File: config.mk
export PLATFORM = ihp-sg13g2
export DESIGN_NAME = fetch_ctrl
export DESIGN_NICKNAME = d
export VERILOG_FILES = /design/src/rtl/fetch_pkg.sv /design/src/rtl/fetch_fifo.sv /design/src/rtl/fetch_ctrl.sv
export SDC_FILE = /design/constraint.sdc
export NUM_CORES = 1
export LEC_CHECK = 0
export ABC_CLOCK_PERIOD_IN_PS = 2100
export BUFFER_PORTS_ARGS = -buffer_cell sg13g2_buf_2
export CAP_MARGIN = 20
export CORE_MARGIN = 25
export CORE_UTILIZATION = 35
export CTS_CLUSTER_DIAMETER = 30
export DETAILED_ROUTE_END_ITERATION = 10
export PLACE_DENSITY = 0.54
export RECOVER_POWER = 50
export SLEW_MARGIN = 40
export SYNTH_ARGS = -nofsm -noshare
export SYNTH_HDL_FRONTEND = slang
export SYNTH_SLANG_ARGS = --single-unit
File: constraint.sdc
create_clock -name clk -period 2.1 [get_ports clk]
set_clock_uncertainty 0.05 [all_clocks]
set_input_delay 0.21 -clock clk [delete_from_list [all_inputs] [get_ports clk]]
set_output_delay 0.21 -clock clk [all_outputs]
set_load 0.005 [all_outputs]
File: src/rtl/fetch_pkg.sv
// Shared types and constants for the instruction-fetch block.
// fetch_entry_t is one prefetch slot: the fetched word tagged with its byte PC.
package fetch_pkg;

  typedef struct packed {
    logic [31:0] pc;
    logic [31:0] instr;
  } fetch_entry_t;

  localparam int unsigned WORD_BYTES       = 4;
  localparam logic [31:0] DEFAULT_RESET_PC = 32'h0000_0000;

endpackage

File: src/rtl/fetch_fifo.sv
// Circular prefetch buffer, DEPTH entries of entry_t; head is registered storage, one-cycle write-to-head.
// Push while full is dropped unless a pop happens the same cycle; flush wins over push and pop.
module fetch_fifo #(
  parameter int unsigned DEPTH = 2,
  parameter type entry_t = logic [63:0]
) (
  input  logic   clk,
  input  logic   reset,
  input  logic   push,
  input  logic   pop,
  input  logic   flush,
  input  entry_t wdata,
  output logic   full,
  output logic   empty,
  output entry_t head
);

  localparam int unsigned PW = $clog2(DEPTH);

  entry_t        mem_q [DEPTH];
  logic [PW-1:0] rd_ptr_q;
  logic [PW-1:0] wr_ptr_q;
  logic [PW:0]   count_q;
  logic          do_push;
  logic          do_pop;

  assign full    = (count_q == (PW+1)'(DEPTH));
  assign empty   = (count_q == '0);
  assign head    = mem_q[rd_ptr_q];
  assign do_push = push & (~full | pop);
  assign do_pop  = pop & ~empty;

  always_ff @(posedge clk) begin
    if (reset || flush) begin
      rd_ptr_q <= '0;
      wr_ptr_q <= '0;
      count_q  <= '0;
    end else begin
      if (do_push) wr_ptr_q <= wr_ptr_q + PW'(1);
      if (do_pop)  rd_ptr_q <= rd_ptr_q + PW'(1);
      if (do_push && !do_pop)
        count_q <= count_q + (PW+1)'(1);
      else if (do_pop && !do_push)
        count_q <= count_q - (PW+1)'(1);
    end
  end

  // Full with simultaneous pop writes the slot being read; the read completes before the edge.
  always_ff @(posedge clk) begin
    if (do_push && !flush && !reset) mem_q[wr_ptr_q] <= wdata;
  end

endmodule

File: src/rtl/fetch_ctrl.sv
// Fetch controller: PC, async ROM addressing, prefetch FIFO; ROM word reaches the head one cycle later.
// Stalls fetch when the FIFO is full and not draining; optional FETCH_CTRL_PERF_EN adds perf counters.
module fetch_ctrl
  import fetch_pkg::*;
#(
  parameter int unsigned DEPTH      = 2,
  parameter logic [31:0] RESET_PC   = DEFAULT_RESET_PC,
  parameter int unsigned IMEM_WORDS = 64
) (
  input  logic        clk,
  input  logic        reset,
  output logic [31:0] imem_addr,
  input  logic [31:0] imem_instr,
  output logic        instr_valid,
  input  logic        instr_ready,
  output logic [31:0] instr,
  output logic [31:0] instr_pc,
  input  logic        redirect,
  input  logic [31:0] redirect_pc,
  output logic        fetch_fault
`ifdef FETCH_CTRL_PERF_EN
  ,
  output logic [31:0] perf_fetch_cnt,
  output logic [31:0] perf_stall_cnt
`endif
);

  localparam logic [31:0] FETCH_LIMIT = 32'(IMEM_WORDS * WORD_BYTES);

  logic [31:0]  pc_q;
  logic [31:0]  pc_d;
  logic         push;
  logic         pop;
  logic         fifo_full;
  logic         fifo_empty;
  fetch_entry_t wr_entry;
  fetch_entry_t head_entry;
  logic         unused_redirect_bits;

  assign imem_addr   = pc_q;
  assign fetch_fault = (pc_q >= FETCH_LIMIT);
  assign instr_valid = ~fifo_empty;
  assign instr       = head_entry.instr;
  assign instr_pc    = head_entry.pc;
  assign pop         = instr_valid & instr_ready;
  assign push        = ~redirect & ~fetch_fault & (~fifo_full | pop);

  assign wr_entry.pc    = pc_q;
  assign wr_entry.instr = imem_instr;

  // Redirect targets are forced word aligned.
  assign unused_redirect_bits = ^redirect_pc[1:0];

  always_comb begin
    pc_d = pc_q;
    if (redirect)
      pc_d = {redirect_pc[31:2], 2'b00};
    else if (push)
      pc_d = pc_q + WORD_BYTES;
  end

  always_ff @(posedge clk) begin
    if (reset) pc_q <= RESET_PC;
    else       pc_q <= pc_d;
  end

  fetch_fifo #(
    .DEPTH   (DEPTH),
    .entry_t (fetch_entry_t)
  ) u_fifo (
    .clk   (clk),
    .reset (reset),
    .push  (push),
    .pop   (pop),
    .flush (redirect),
    .wdata (wr_entry),
    .full  (fifo_full),
    .empty (fifo_empty),
    .head  (head_entry)
  );

`ifdef FETCH_CTRL_PERF_EN
  logic [31:0] perf_fetch_q;
  logic [31:0] perf_stall_q;

  // Both counters saturate rather than wrap.
  always_ff @(posedge clk) begin
    if (reset) begin
      perf_fetch_q <= '0;
      perf_stall_q <= '0;
    end else begin
      if (push && (perf_fetch_q != '1))
        perf_fetch_q <= perf_fetch_q + 32'd1;
      if (instr_valid && !instr_ready && (perf_stall_q != '1))
        perf_stall_q <= perf_stall_q + 32'd1;
    end
  end

  assign perf_fetch_cnt = perf_fetch_q;
  assign perf_stall_cnt = perf_stall_q;
`endif

endmodule
==> impl_results.md, run 1 <==
- Most used cell, CP: nor4_2
- Failing checks: fanout limit
- Grt peak-use layer: Metal2
- Static Leak: 1220 nW
- Post-CTS sizing: 0
- Row count: 49
- Vias per inst: a little over 5
- Syn Std Cell Area: 0.0126 mm^2
- Initial antenna violation count: 0
- Die Wd: 240 um
- # DRC: 0
- Final Non-Filler Cells: 962
- H-tree Lvls: 5
- Maximum clock frequency: 0.525 GHz
- Worst rel slew slack: 0.873
- Synth area leader: dfrbpq_1
- Startpoint Class: register
- Overall Power: a little over 8 mW
- Grt ovf: 0
- Worst r2r src: imem_addr[25]
- Max-cap violation count: 0
- Worst EP required: 2.30 ns
- Post-synthesis register bit count: 159
- Comb pwr share: 0.061
- Net Sw Frac: 0.155
- Multi-input gate area: 0.00426 mm^2
- Hold Path Depth: 3
- Clk slew on worst S/H paths: 0.03 ns
- Worst skew pair latency: 0.37 ns
- Post-CTS setup buffer count: 0
- Max stage delay on crit path: roughly 0.28 ns
- Status: complete, but fails checks
- Reg2reg path depth: 8
- Final ANT Viol Nets: 0
- Via count: 4836
- FF-to-FF End: u_fifo.mem_q[0][8]
- Peak supply drop: approximately 0.0049 V
- Core Box Area: 0.0350 mm^2
- GR Util Metal4: 0.000600
- Final hold slack: 0.0259 ns
- Area growth from synthesis to layout: 37.9%
- Unique masters post-synth: 34
- Top post-synthesis cells by area: dfrbpq_1 62%, mux2_1 20%, nand2_1 2.9%
- Setup Viol. Count Final: 0
- Cell family with most CP delay: simple AND/OR/NAND/NOR gates
- CTS tree: done
- DP HPWL: around 20 mm
- Filler cells: approximately 2.0k
- Critical-path maximum fanout: 7
- Clock sinks: 159
- Internal: a little under 7 mW
- Routability congestion estimate: 0.562
- Die Span Y: 240 um
- Post-Route WL: 25.3 mm
- Top-count cell post-synth: dfrbpq_1
- GRT Overall Usage: 0.0582
- TNS Setup: 0 ns
- Worst-Margin Slew: approximately 0.32 ns
- Initial drt markers: roughly 180
- CP cell instances: nor4_2 -> nand4_1 -> nor2_1 -> inv_4 -> nor4_2 -> buf_2 -> buf_1 -> mux2_1
- Placed Instances: 854
- Psw: 1.26 mW
- Mean routed wirelength per cell: about 26 um
- N_taps: 0
- Flop2flop setup slack: 0.19 ns
- WP buf/inv: 3
- Top cells by count, synth: 159 x dfrbpq_1, 137 x mux2_1, 51 x nand2_1
- Num CTS Buffers: 49
- Largest net degree at the start of global routing: 17
- Synth top area share: 0.617
- Quantity of I/O buffers inserted on ports: 159
- Seq/Total Area, Yosys: 0.617
- Worst Hold Launch: reset
- Gate Count Post-Synth: 524
- Metal2 Track Usage GR: 0.140
- Synth warnings: 1
- Vias in the first global route: 5437
- Worst path slowest cell: nor2_1
- Max-slew violations: 0
- Min-Delay Endpoint: imem_addr[8]
- Longest Clk Path Bufs: 3
- Fin crit share: 0.907
- Min-Delay Path Class: in2reg
- Critical path class: reg2reg
- Max-fanout violation count: 1
- Hold-fix buffer count after cts: 58
- Root buf cell: buf_8
- Share of layout cells above drive strength 1: 0.161
- Metal3 track demand over resource: 0.0965
- Clk pwr share: 0.399
- RSZ-0062 raised after global routing: no
- Synthesized area per cell: roughly 24 um^2
- Post-layout min period: 1.91 ns
- Starting Density: 0.360
- First-pass DRT Iterations: 4
- Reg power frac: 0.540
- Final-report hold violation count: 0
- First-pass GRT wire length: 38.1 mm
- Die ar.: 0.0576 mm^2
- Ys flop type: dfrbpq_1
- Total area of sequential cells: 0.00779 mm^2
- CP Capture Type: register
- Ports: ~170
- Final #Nets: ~1.0k
- N_diodes: 0
- Data arrival, critical path: 2.10 ns
- PwrDens: 468 mW/mm^2
worst max-delay path by stage:
| stage | start | end | slack, ns | cells past startpoint |
|---|---|---|---|---|
| floorplan | imem_addr[25] | u_fifo.mem_q[0][10] | 0.68 | 9 |
| global placement | imem_addr[25] | u_fifo.mem_q[1][45] | 0.25 | 9 |
| detailed placement | imem_addr[28] | u_fifo.mem_q[1][45] | 0.20 | 9 |
| CTS | imem_addr[28] | u_fifo.mem_q[1][45] | 0.18 | 9 |
| global route | imem_addr[28] | u_fifo.mem_q[0][6] | 0.04 | 8 |
| finish | imem_addr[25] | u_fifo.mem_q[0][8] | 0.19 | 8 |
cells by family (layout without fill, tap and decap cells):
kind of cell / count (synthesis) / after routing / share of synthesized area
buffers and inverters: 43 / 320 / 0.0440
AOI/OAI and AO/OA: 40 / 40 / 0.0298
DFF: 159 / 159 / 0.617
xor gates and xnor gates: 7 / 7 / 0.00805
and+or+nand+nor: 134 / 134 / 0.0999
other: 2 / 163 / 0.00115
muxes: 139 / 139 / 0.200
worst min-delay path: stages:
cell and delay (ns):
buf_2 0.08, a21oi_1 0.04, a21o_1 0.07
power groups by stage:
stage	Combinational, mW	Sequential (mW)	Clock [mW]
2_1_floorplan	0.246	4.40	0
6_report	0.498	4.39	3.25
5_1_grt	0.552	4.40	3.45
3_3_place_gp	0.457	4.42	0
4_1_cts	0.529	4.39	3.31
3_5_place_dp	0.458	4.43	0
placed cells by master, fill, tap and decap left out, drive strengths merged:
cell type,count
nand4,2
a21oi,32
buf,255
xnor2,6
or2,2
nor2b,25
and4,3
nand3b,1
or3,1
nand2,53
dfrbpq,159
nor4,12
mux2,139
dlygate4sd3,58
a21o,2
nand3,3
tiehi,159
o21ai,5
nor2,5
a221oi,1
and2,24
nor3,2
tielo,4
nand2b,1
inv,7
xor2,1
layout make-up:
class                           instances  area share
Clock buffer                           49      0.0864
Clock inverter                          1    0.000313
Inverter                                6     0.00229
Multi-Input combinational cell        320       0.245
Sequential cell                       159       0.448
Tie cell                              163      0.0680
Timing Repair Buffer                  264       0.151
state kept, by name (all words and copies together), names as in the netlist, named ones only:
name             count
imem_addr           30
u_fifo.count_q       2
u_fifo.wr_ptr_q      1
u_fifo.mem_q       124
u_fifo.rd_ptr_q      1
per-stage QoR:
step | instance area, um^2 | setup WS [ns] | util
2_1_floorplan | 13800 | 0.684 | -
3_3_place_gp | 15100 | 0.249 | 0.431
3_5_place_dp | 15100 | 0.197 | 0.431
4_1_cts | 17500 | 0.177 | 0.501
5_1_grt | 17400 | 0.0404 | 0.497
6_report | 17400 | 0.194 | 0.497
layer usage:
layer,up-vias,wire length [um],share of wire
Metal1,2651,-,-
Metal2,2134,13300,0.53
Metal3,51,11600,0.46
Metal4,0,414,0.016
Metal5,-,0,0
(Power assumes the default switching activity.)
==> inputs of run 2 (changes only) <==
--- a/config.mk
+++ b/config.mk
@@ -10,6 +10,7 @@
 export CAP_MARGIN = 20
 export CORE_MARGIN = 25
 export CORE_UTILIZATION = 35
+export CTS_BUF_LIST = sg13g2_buf_4 sg13g2_buf_8
 export CTS_CLUSTER_DIAMETER = 30
 export DETAILED_ROUTE_END_ITERATION = 10
 export PLACE_DENSITY = 0.54
==> run 2 against run 1 <==
The run still ends with fanout limit unresolved. Sequential cell count unchanged. Die area unchanged. Hold slack improved by 0.0075 ns. Highest routed layer is now Metal5. Design area decreased by 7.5%.
==> impl_results.md, run 2 (synthesized netlist as in run 1, its figures left out) <==
- Die Wd: 240 um (unchanged)
- First-pass DRT Iterations: 4 (unchanged)
- Maximum clock frequency: 0.525 GHz (about the same)
- Mean routed wirelength per cell: 27.2 um (+3.6%)
- Data arrival, critical path: 2.03 ns (-0.07 ns)
- Reg2reg path depth: 8 (unchanged)
- Post-Route WL: 24.6 mm (-2.6%)
- Hold Path Depth: 3 (unchanged)
- Vias in the first global route: 5202 (-4.3%)
- GRT Overall Usage: 0.0566 (-0.00161)
- Failing checks: fanout limit
- # DRC: 0 (unchanged)
- First-pass GRT wire length: 36.8 mm (-3.4%)
- Row count: 49 (unchanged)
- Status: complete, but fails checks
- Dpl ws: 0.197 ns (unchanged)
- Overall Power: 7.41 mW (-8.9%)
- Final hold slack: 0.0334 ns (+0.00753 ns)
- Min-Delay Path Class: in2reg
- PwrDens: 460 mW/mm^2 (-1.6%)
- Startpoint Class: register
- Worst EP required: 2.23 ns (-0.07 ns)
- Worst rel slew slack: 0.873 (about the same)
- H-tree Lvls: 5 (unchanged)
- N_taps: 0 (unchanged)
- Clk slew on worst S/H paths: 0.03 ns (about the same)
- Most frequent cells in the layout: 159 x dfrbpq_1, 159 x tiehi, 137 x mux2_1
- Max-fanout violation count: 1 (unchanged)
- Final ANT Viol Nets: 0 (unchanged)
- Max FFs per register: 124 (unchanged)
- Quantity of I/O buffers inserted on ports: 159 (unchanged)
- Filler cells: 2086 (+5.4%)
- Most flops, register: u_fifo.mem_q
- Multi-input gate area: 0.00426 mm^2 (about the same)
- Fin crit share: 0.907 (about the same)
- Worst skew pair latency: 0.30 ns (-0.07 ns)
- Max-cap violation count: 0 (unchanged)
- Setup Viol. Count Final: 0 (unchanged)
- Clock sinks: 159 (unchanged)
- Longest Clk Path Bufs: 3 (unchanged)
- CTS tree: done
- Initial antenna violation count: 0 (unchanged)
- DP HPWL: 19.7 mm (unchanged)
- Worst-Margin Slew: 0.318 ns (+0.0000651 ns)
- Peak supply drop: 0.00411 V (-16%)
- Share of layout cells above drive strength 1: 0.167 (+0.00591)
- RSZ-0062 raised after global routing: no
- CP Capture Type: register
- Num CTS Buffers: 49 (unchanged)
- Max-slew violations: 0 (unchanged)
- Grt ovf: 0 (unchanged)
- Final-report hold violation count: 0 (unchanged)
- Post-CTS sizing: 0 (unchanged)
- Starting Density: 0.360 (unchanged)
- Routability congestion estimate: 0.562 (unchanged)
- Area growth from synthesis to layout: 27.6%
- Die ar.: 0.0576 mm^2 (unchanged)
- Post-layout min period: 1.90 ns (-0.00179 ns)
- Root buf cell: buf_8
- Initial drt markers: 134 (-26%)
- Core Box Area: 0.0350 mm^2 (unchanged)
- Final worst setup slack: 0.196 ns (+0.00179 ns)
- Largest net degree at the start of global routing: 17 (unchanged)
- Final #Nets: 973 (-5.6%)
- Via count: 4585 (-5.2%)
- Post-CTS setup buffer count: 0 (unchanged)
- Critical-path maximum fanout: 7 (unchanged)
- Critical path class: reg2reg
- Vias per inst: 5.07 (+0.89%)
- N_diodes: 0 (unchanged)
- Static Leak: 1260 nW (+3.7%)
- Hold-fix buffer count after cts: 0 (-100%)
- Ports: 166 (unchanged)
- Total area of sequential cells: 0.00779 mm^2 (unchanged)
- Die Span Y: 240 um (unchanged)
- TNS Setup: 0 ns (unchanged)
-- run 2: cell types whose count changed in the layout (fill, tap and decap cells not counted), sizes merged --
cell         previous run  this run
dlygate4sd3            58         0
-- run 2: worst max-delay path, cell delays in order, from the launching register on --
cell and delay (ns):
dfrbpq_1 0.20, nor4_2 0.17, nand4_1 0.23, nor2_2 0.19, inv_4 0.05, nor4_2 0.19, buf_1 0.24, buf_1 0.25
mux2_1 0.21
-- run 2: area by class of cell --
class | instances | area share
Sequential cell | 159 | 0.484
Timing Repair Buffer | 206 | 0.103
Tie cell | 163 | 0.0735
Multi-Input combinational cell | 320 | 0.265
Clock inverter | 1 | 0.000338
Inverter | 6 | 0.00248
Clock buffer | 49 | 0.0718
-- run 2: stage by stage --
step	utilization	cell area, um^2	instances
after floorplan	-	13800	685
after global routing	0.460	16100	904
after CTS	0.464	16300	904
final	0.460	16100	904
after global placement	0.431	15100	854
after detailed placement	0.431	15100	854
-- run 2: final timing paths --
check	end	slack (ns)	startpoint
worst max register to register	u_fifo.mem_q[0][8]	0.20	imem_addr[28]
worst max-delay path	u_fifo.mem_q[0][8]	0.20	imem_addr[28]
worst min register to register	u_fifo.mem_q[1][53]	0.22	u_fifo.mem_q[1][53]
worst min-delay path	imem_addr[25]	0.03	redirect_pc[25]
-- run 2: where the power goes --
group	switching, mW	internal [mW]
combinational	0.193	0.232
sequential	0.0653	4.33
clock	0.888	1.71
-- run 2: per-layer routing --
layer,routed length (um),GRT usage,vias to the layer above
Metal5,13,0,-
Metal4,100,0,3
Metal3,11600,0.0963,29
Metal2,13000,0.134,2025
Metal1,-,-,2528
==> inputs of run 3 (changes only) <==
--- a/config.mk
+++ b/config.mk
@@ -15,6 +15,7 @@
 export DETAILED_ROUTE_END_ITERATION = 10
 export PLACE_DENSITY = 0.54
 export RECOVER_POWER = 50
+export SETUP_SLACK_MARGIN = 0.3
 export SLEW_MARGIN = 40
 export SYNTH_ARGS = -nofsm -noshare
 export SYNTH_HDL_FRONTEND = slang
==> run 3 against run 2 <==
The flow still finishes with violations (fanout limit). Hold slack about the same. Clock power is essentially flat. Clock-buffer cell count unchanged. Sequential power is essentially flat. Sequential share of layout area fell by 0.20 points. Design area rose by 0.41%. Routed wire length up 0.36%. Power up 0.15%. Die area stayed put. First-iteration DRC count up 15%. Critical path type unchanged.
==> impl_results.md, run 3 (synthesized netlist as in run 1, its figures left out) <==
- Status: complete, but fails checks
- Failing checks: fanout limit
- Longest Clk Path Bufs: 3 (unchanged)
- N_taps: 0 (unchanged)
- H-tree Lvls: 5 (unchanged)
- Cell family with most CP delay: simple AND/OR/NAND/NOR gates
- Initial antenna violation count: 0 (unchanged)
- Setup Viol. Count Final: 0 (unchanged)
- Worst path slowest cell: nor2_1
- Core Box Area: 0.0350 mm^2 (unchanged)
- Most frequent cells in the layout: 159 x dfrbpq_1, 159 x tiehi, 137 x mux2_1
- DP HPWL: 19.7 mm (unchanged)
- Quantity of I/O buffers inserted on ports: 159 (unchanged)
- Num CTS Buffers: 49 (unchanged)
- Hold-fix buffer count after cts: 0 (unchanged)
- Critical-path maximum fanout: 8 (+1)
- Worst EP required: 2.23 ns (about the same)
- Maximum clock frequency: 0.555 GHz (+5.7%)
- Die Span Y: 240 um (unchanged)
- Final-report hold violation count: 0 (unchanged)
- Grt ovf: 0 (unchanged)
- RSZ-0062 raised after global routing: yes
- N_diodes: 0 (unchanged)
- Largest net degree at the start of global routing: 17 (unchanged)
- Data arrival, critical path: 1.93 ns (-0.10 ns)
- Min-Delay Path Class: in2reg
- Final #Nets: 975 (+0.21%)
- Clock sinks: 159 (unchanged)
- Starting Density: 0.360 (unchanged)
- Startpoint Class: register
- Post-Route WL: 24.7 mm (+0.36%)
- Area growth from synthesis to layout: 28.1%
- Worst skew pair latency: 0.30 ns (about the same)
- Ports: 166 (unchanged)
- Via count: 4600 (+0.33%)
- CP Capture Type: register
- Routability congestion estimate: 0.562 (unchanged)
- Clk slew on worst S/H paths: 0.02 ns (about the same)
- Placed Instances: 854 (unchanged)
- First-pass GRT wire length: 36.8 mm (unchanged)
- Fin crit share: 0.858 (-0.0489)
- Initial drt markers: 154 (+15%)
- CP cell instances: nor4_1 -> nand4_1 -> buf_1 -> nor2_1 -> inv_4 -> nor4_2 -> buf_8 -> buf_2 -> mux2_2
- Max-slew violations: 0 (unchanged)
- Post-layout min period: 1.80 ns (-0.103 ns)
- Worst rel slew slack: 0.874 (about the same)
- Filler cells: 2077 (-0.43%)
- Worst-Margin Slew: 0.317 ns (-0.000852 ns)
- # DRC: 0 (unchanged)
- TNS Setup: 0 ns (unchanged)
- PwrDens: 459 mW/mm^2 (-0.25%)
- WP buf/inv: 4 (+1)
- Max stage delay on crit path: 0.23 ns (-0.02 ns)
- GRT Overall Usage: 0.0566 (unchanged)
- Mean routed wirelength per cell: 27.3 um (+0.14%)
- Most flops, register: u_fifo.mem_q
- Root buf cell: buf_8
- Max-cap violation count: 0 (unchanged)
- First-pass DRT Iterations: 4 (unchanged)
- CTS tree: done
- Vias in the first global route: 5202 (unchanged)
- Share of layout cells above drive strength 1: 0.192 (+0.0250)
- Final Non-Filler Cells: 906 (+0.22%)
- Die Wd: 240 um (unchanged)
- Row count: 49 (unchanged)
- Max-fanout violation count: 1 (unchanged)
- Peak supply drop: 0.00412 V (about the same)
- Final ANT Viol Nets: 0 (unchanged)
- Vias per inst: 5.08 (+0.11%)
- Critical path class: reg2reg
- Static Leak: 1260 nW (about the same)
- Die ar.: 0.0576 mm^2 (unchanged)
- Max FFs per register: 124 (unchanged)
==> run 3: changes by cell type in the layout (fill, tap and decap cells not counted) <==
cell / before / now
buf_2: 85 / 108
nor4_1: 5 / 6
nor2_1: 4 / 5
buf_4: 0 / 1
buf_1: 120 / 97
nor2_2: 1 / 0
nor4_2: 7 / 6
buf_8: 50 / 51
==> run 3: repair_timing <==
item | CTS | global route
pin swaps | 1 | 3
gates cloned | 0 | 0
gates resized for setup | 4 | 10
setup buffers | 1 | 1
endpoints found under the setup margin | 65 | 79
==> run 3: where the power goes <==
part | switching (mW) | internal [mW]
logic | 0.193 | 0.242
registers | 0.0653 | 4.33
clock network | 0.890 | 1.71
==> run 3: cell type report <==
class | count | area, um^2 | share of cell area
clock inverter | 1 | 5.44 | 0.000337
sequential | 159 | 7790 | 0.482
tie | 163 | 1180 | 0.0732
inverter | 6 | 39.9 | 0.00247
multi-input combinational | 320 | 4250 | 0.263
clock buffer | 49 | 1160 | 0.0715
timing repair buffer | 208 | 1750 | 0.108
==> run 3: final timing paths <==
path	endpoint	cells past startpoint	from	slack, ns
hold reg to reg	u_fifo.mem_q[1][53]	1	u_fifo.mem_q[1][53]	0.22
setup / recovery	u_fifo.mem_q[0][1]	9	imem_addr[28]	0.30
setup reg to reg	u_fifo.mem_q[0][1]	9	imem_addr[28]	0.30
hold / removal	imem_addr[25]	3	redirect_pc[25]	0.03
==> run 3: per-layer routing <==
layer | routed length [um] | global-route usage | share of wire
Metal3 | 11600 | 0.0963 | 0.47
Metal5 | 0 | 0 | 0
Metal4 | 168 | 0 | 0.0068
Metal2 | 13000 | 0.134 | 0.52
==> run 3: per-stage QoR <==
step / hold WS, ns / power (mW) / worst slack [ns] / util / instance area, um^2
6_report: 0.0333 / 7.42 / 0.299 / 0.462 / 16200
5_1_grt: 0.00840 / 7.68 / 0.141 / 0.462 / 16200
4_1_cts: 0.0123 / 7.51 / 0.288 / 0.464 / 16300
3_5_place_dp: 0.215 / 4.89 / 0.197 / 0.431 / 15100
3_3_place_gp: 0.214 / 4.88 / 0.249 / 0.431 / 15100
2_1_floorplan: 0.205 / 4.65 / 0.684 / - / 13800
==> run 3: worst register-to-register path, delay by kind of cell (launching register included) <==
kind,cells,stage delay [ns]
multiplexers,1,0.21
flip-flops,1,0.19
buffers and inverters,4,0.49
AND/OR/NAND/NOR,4,0.74
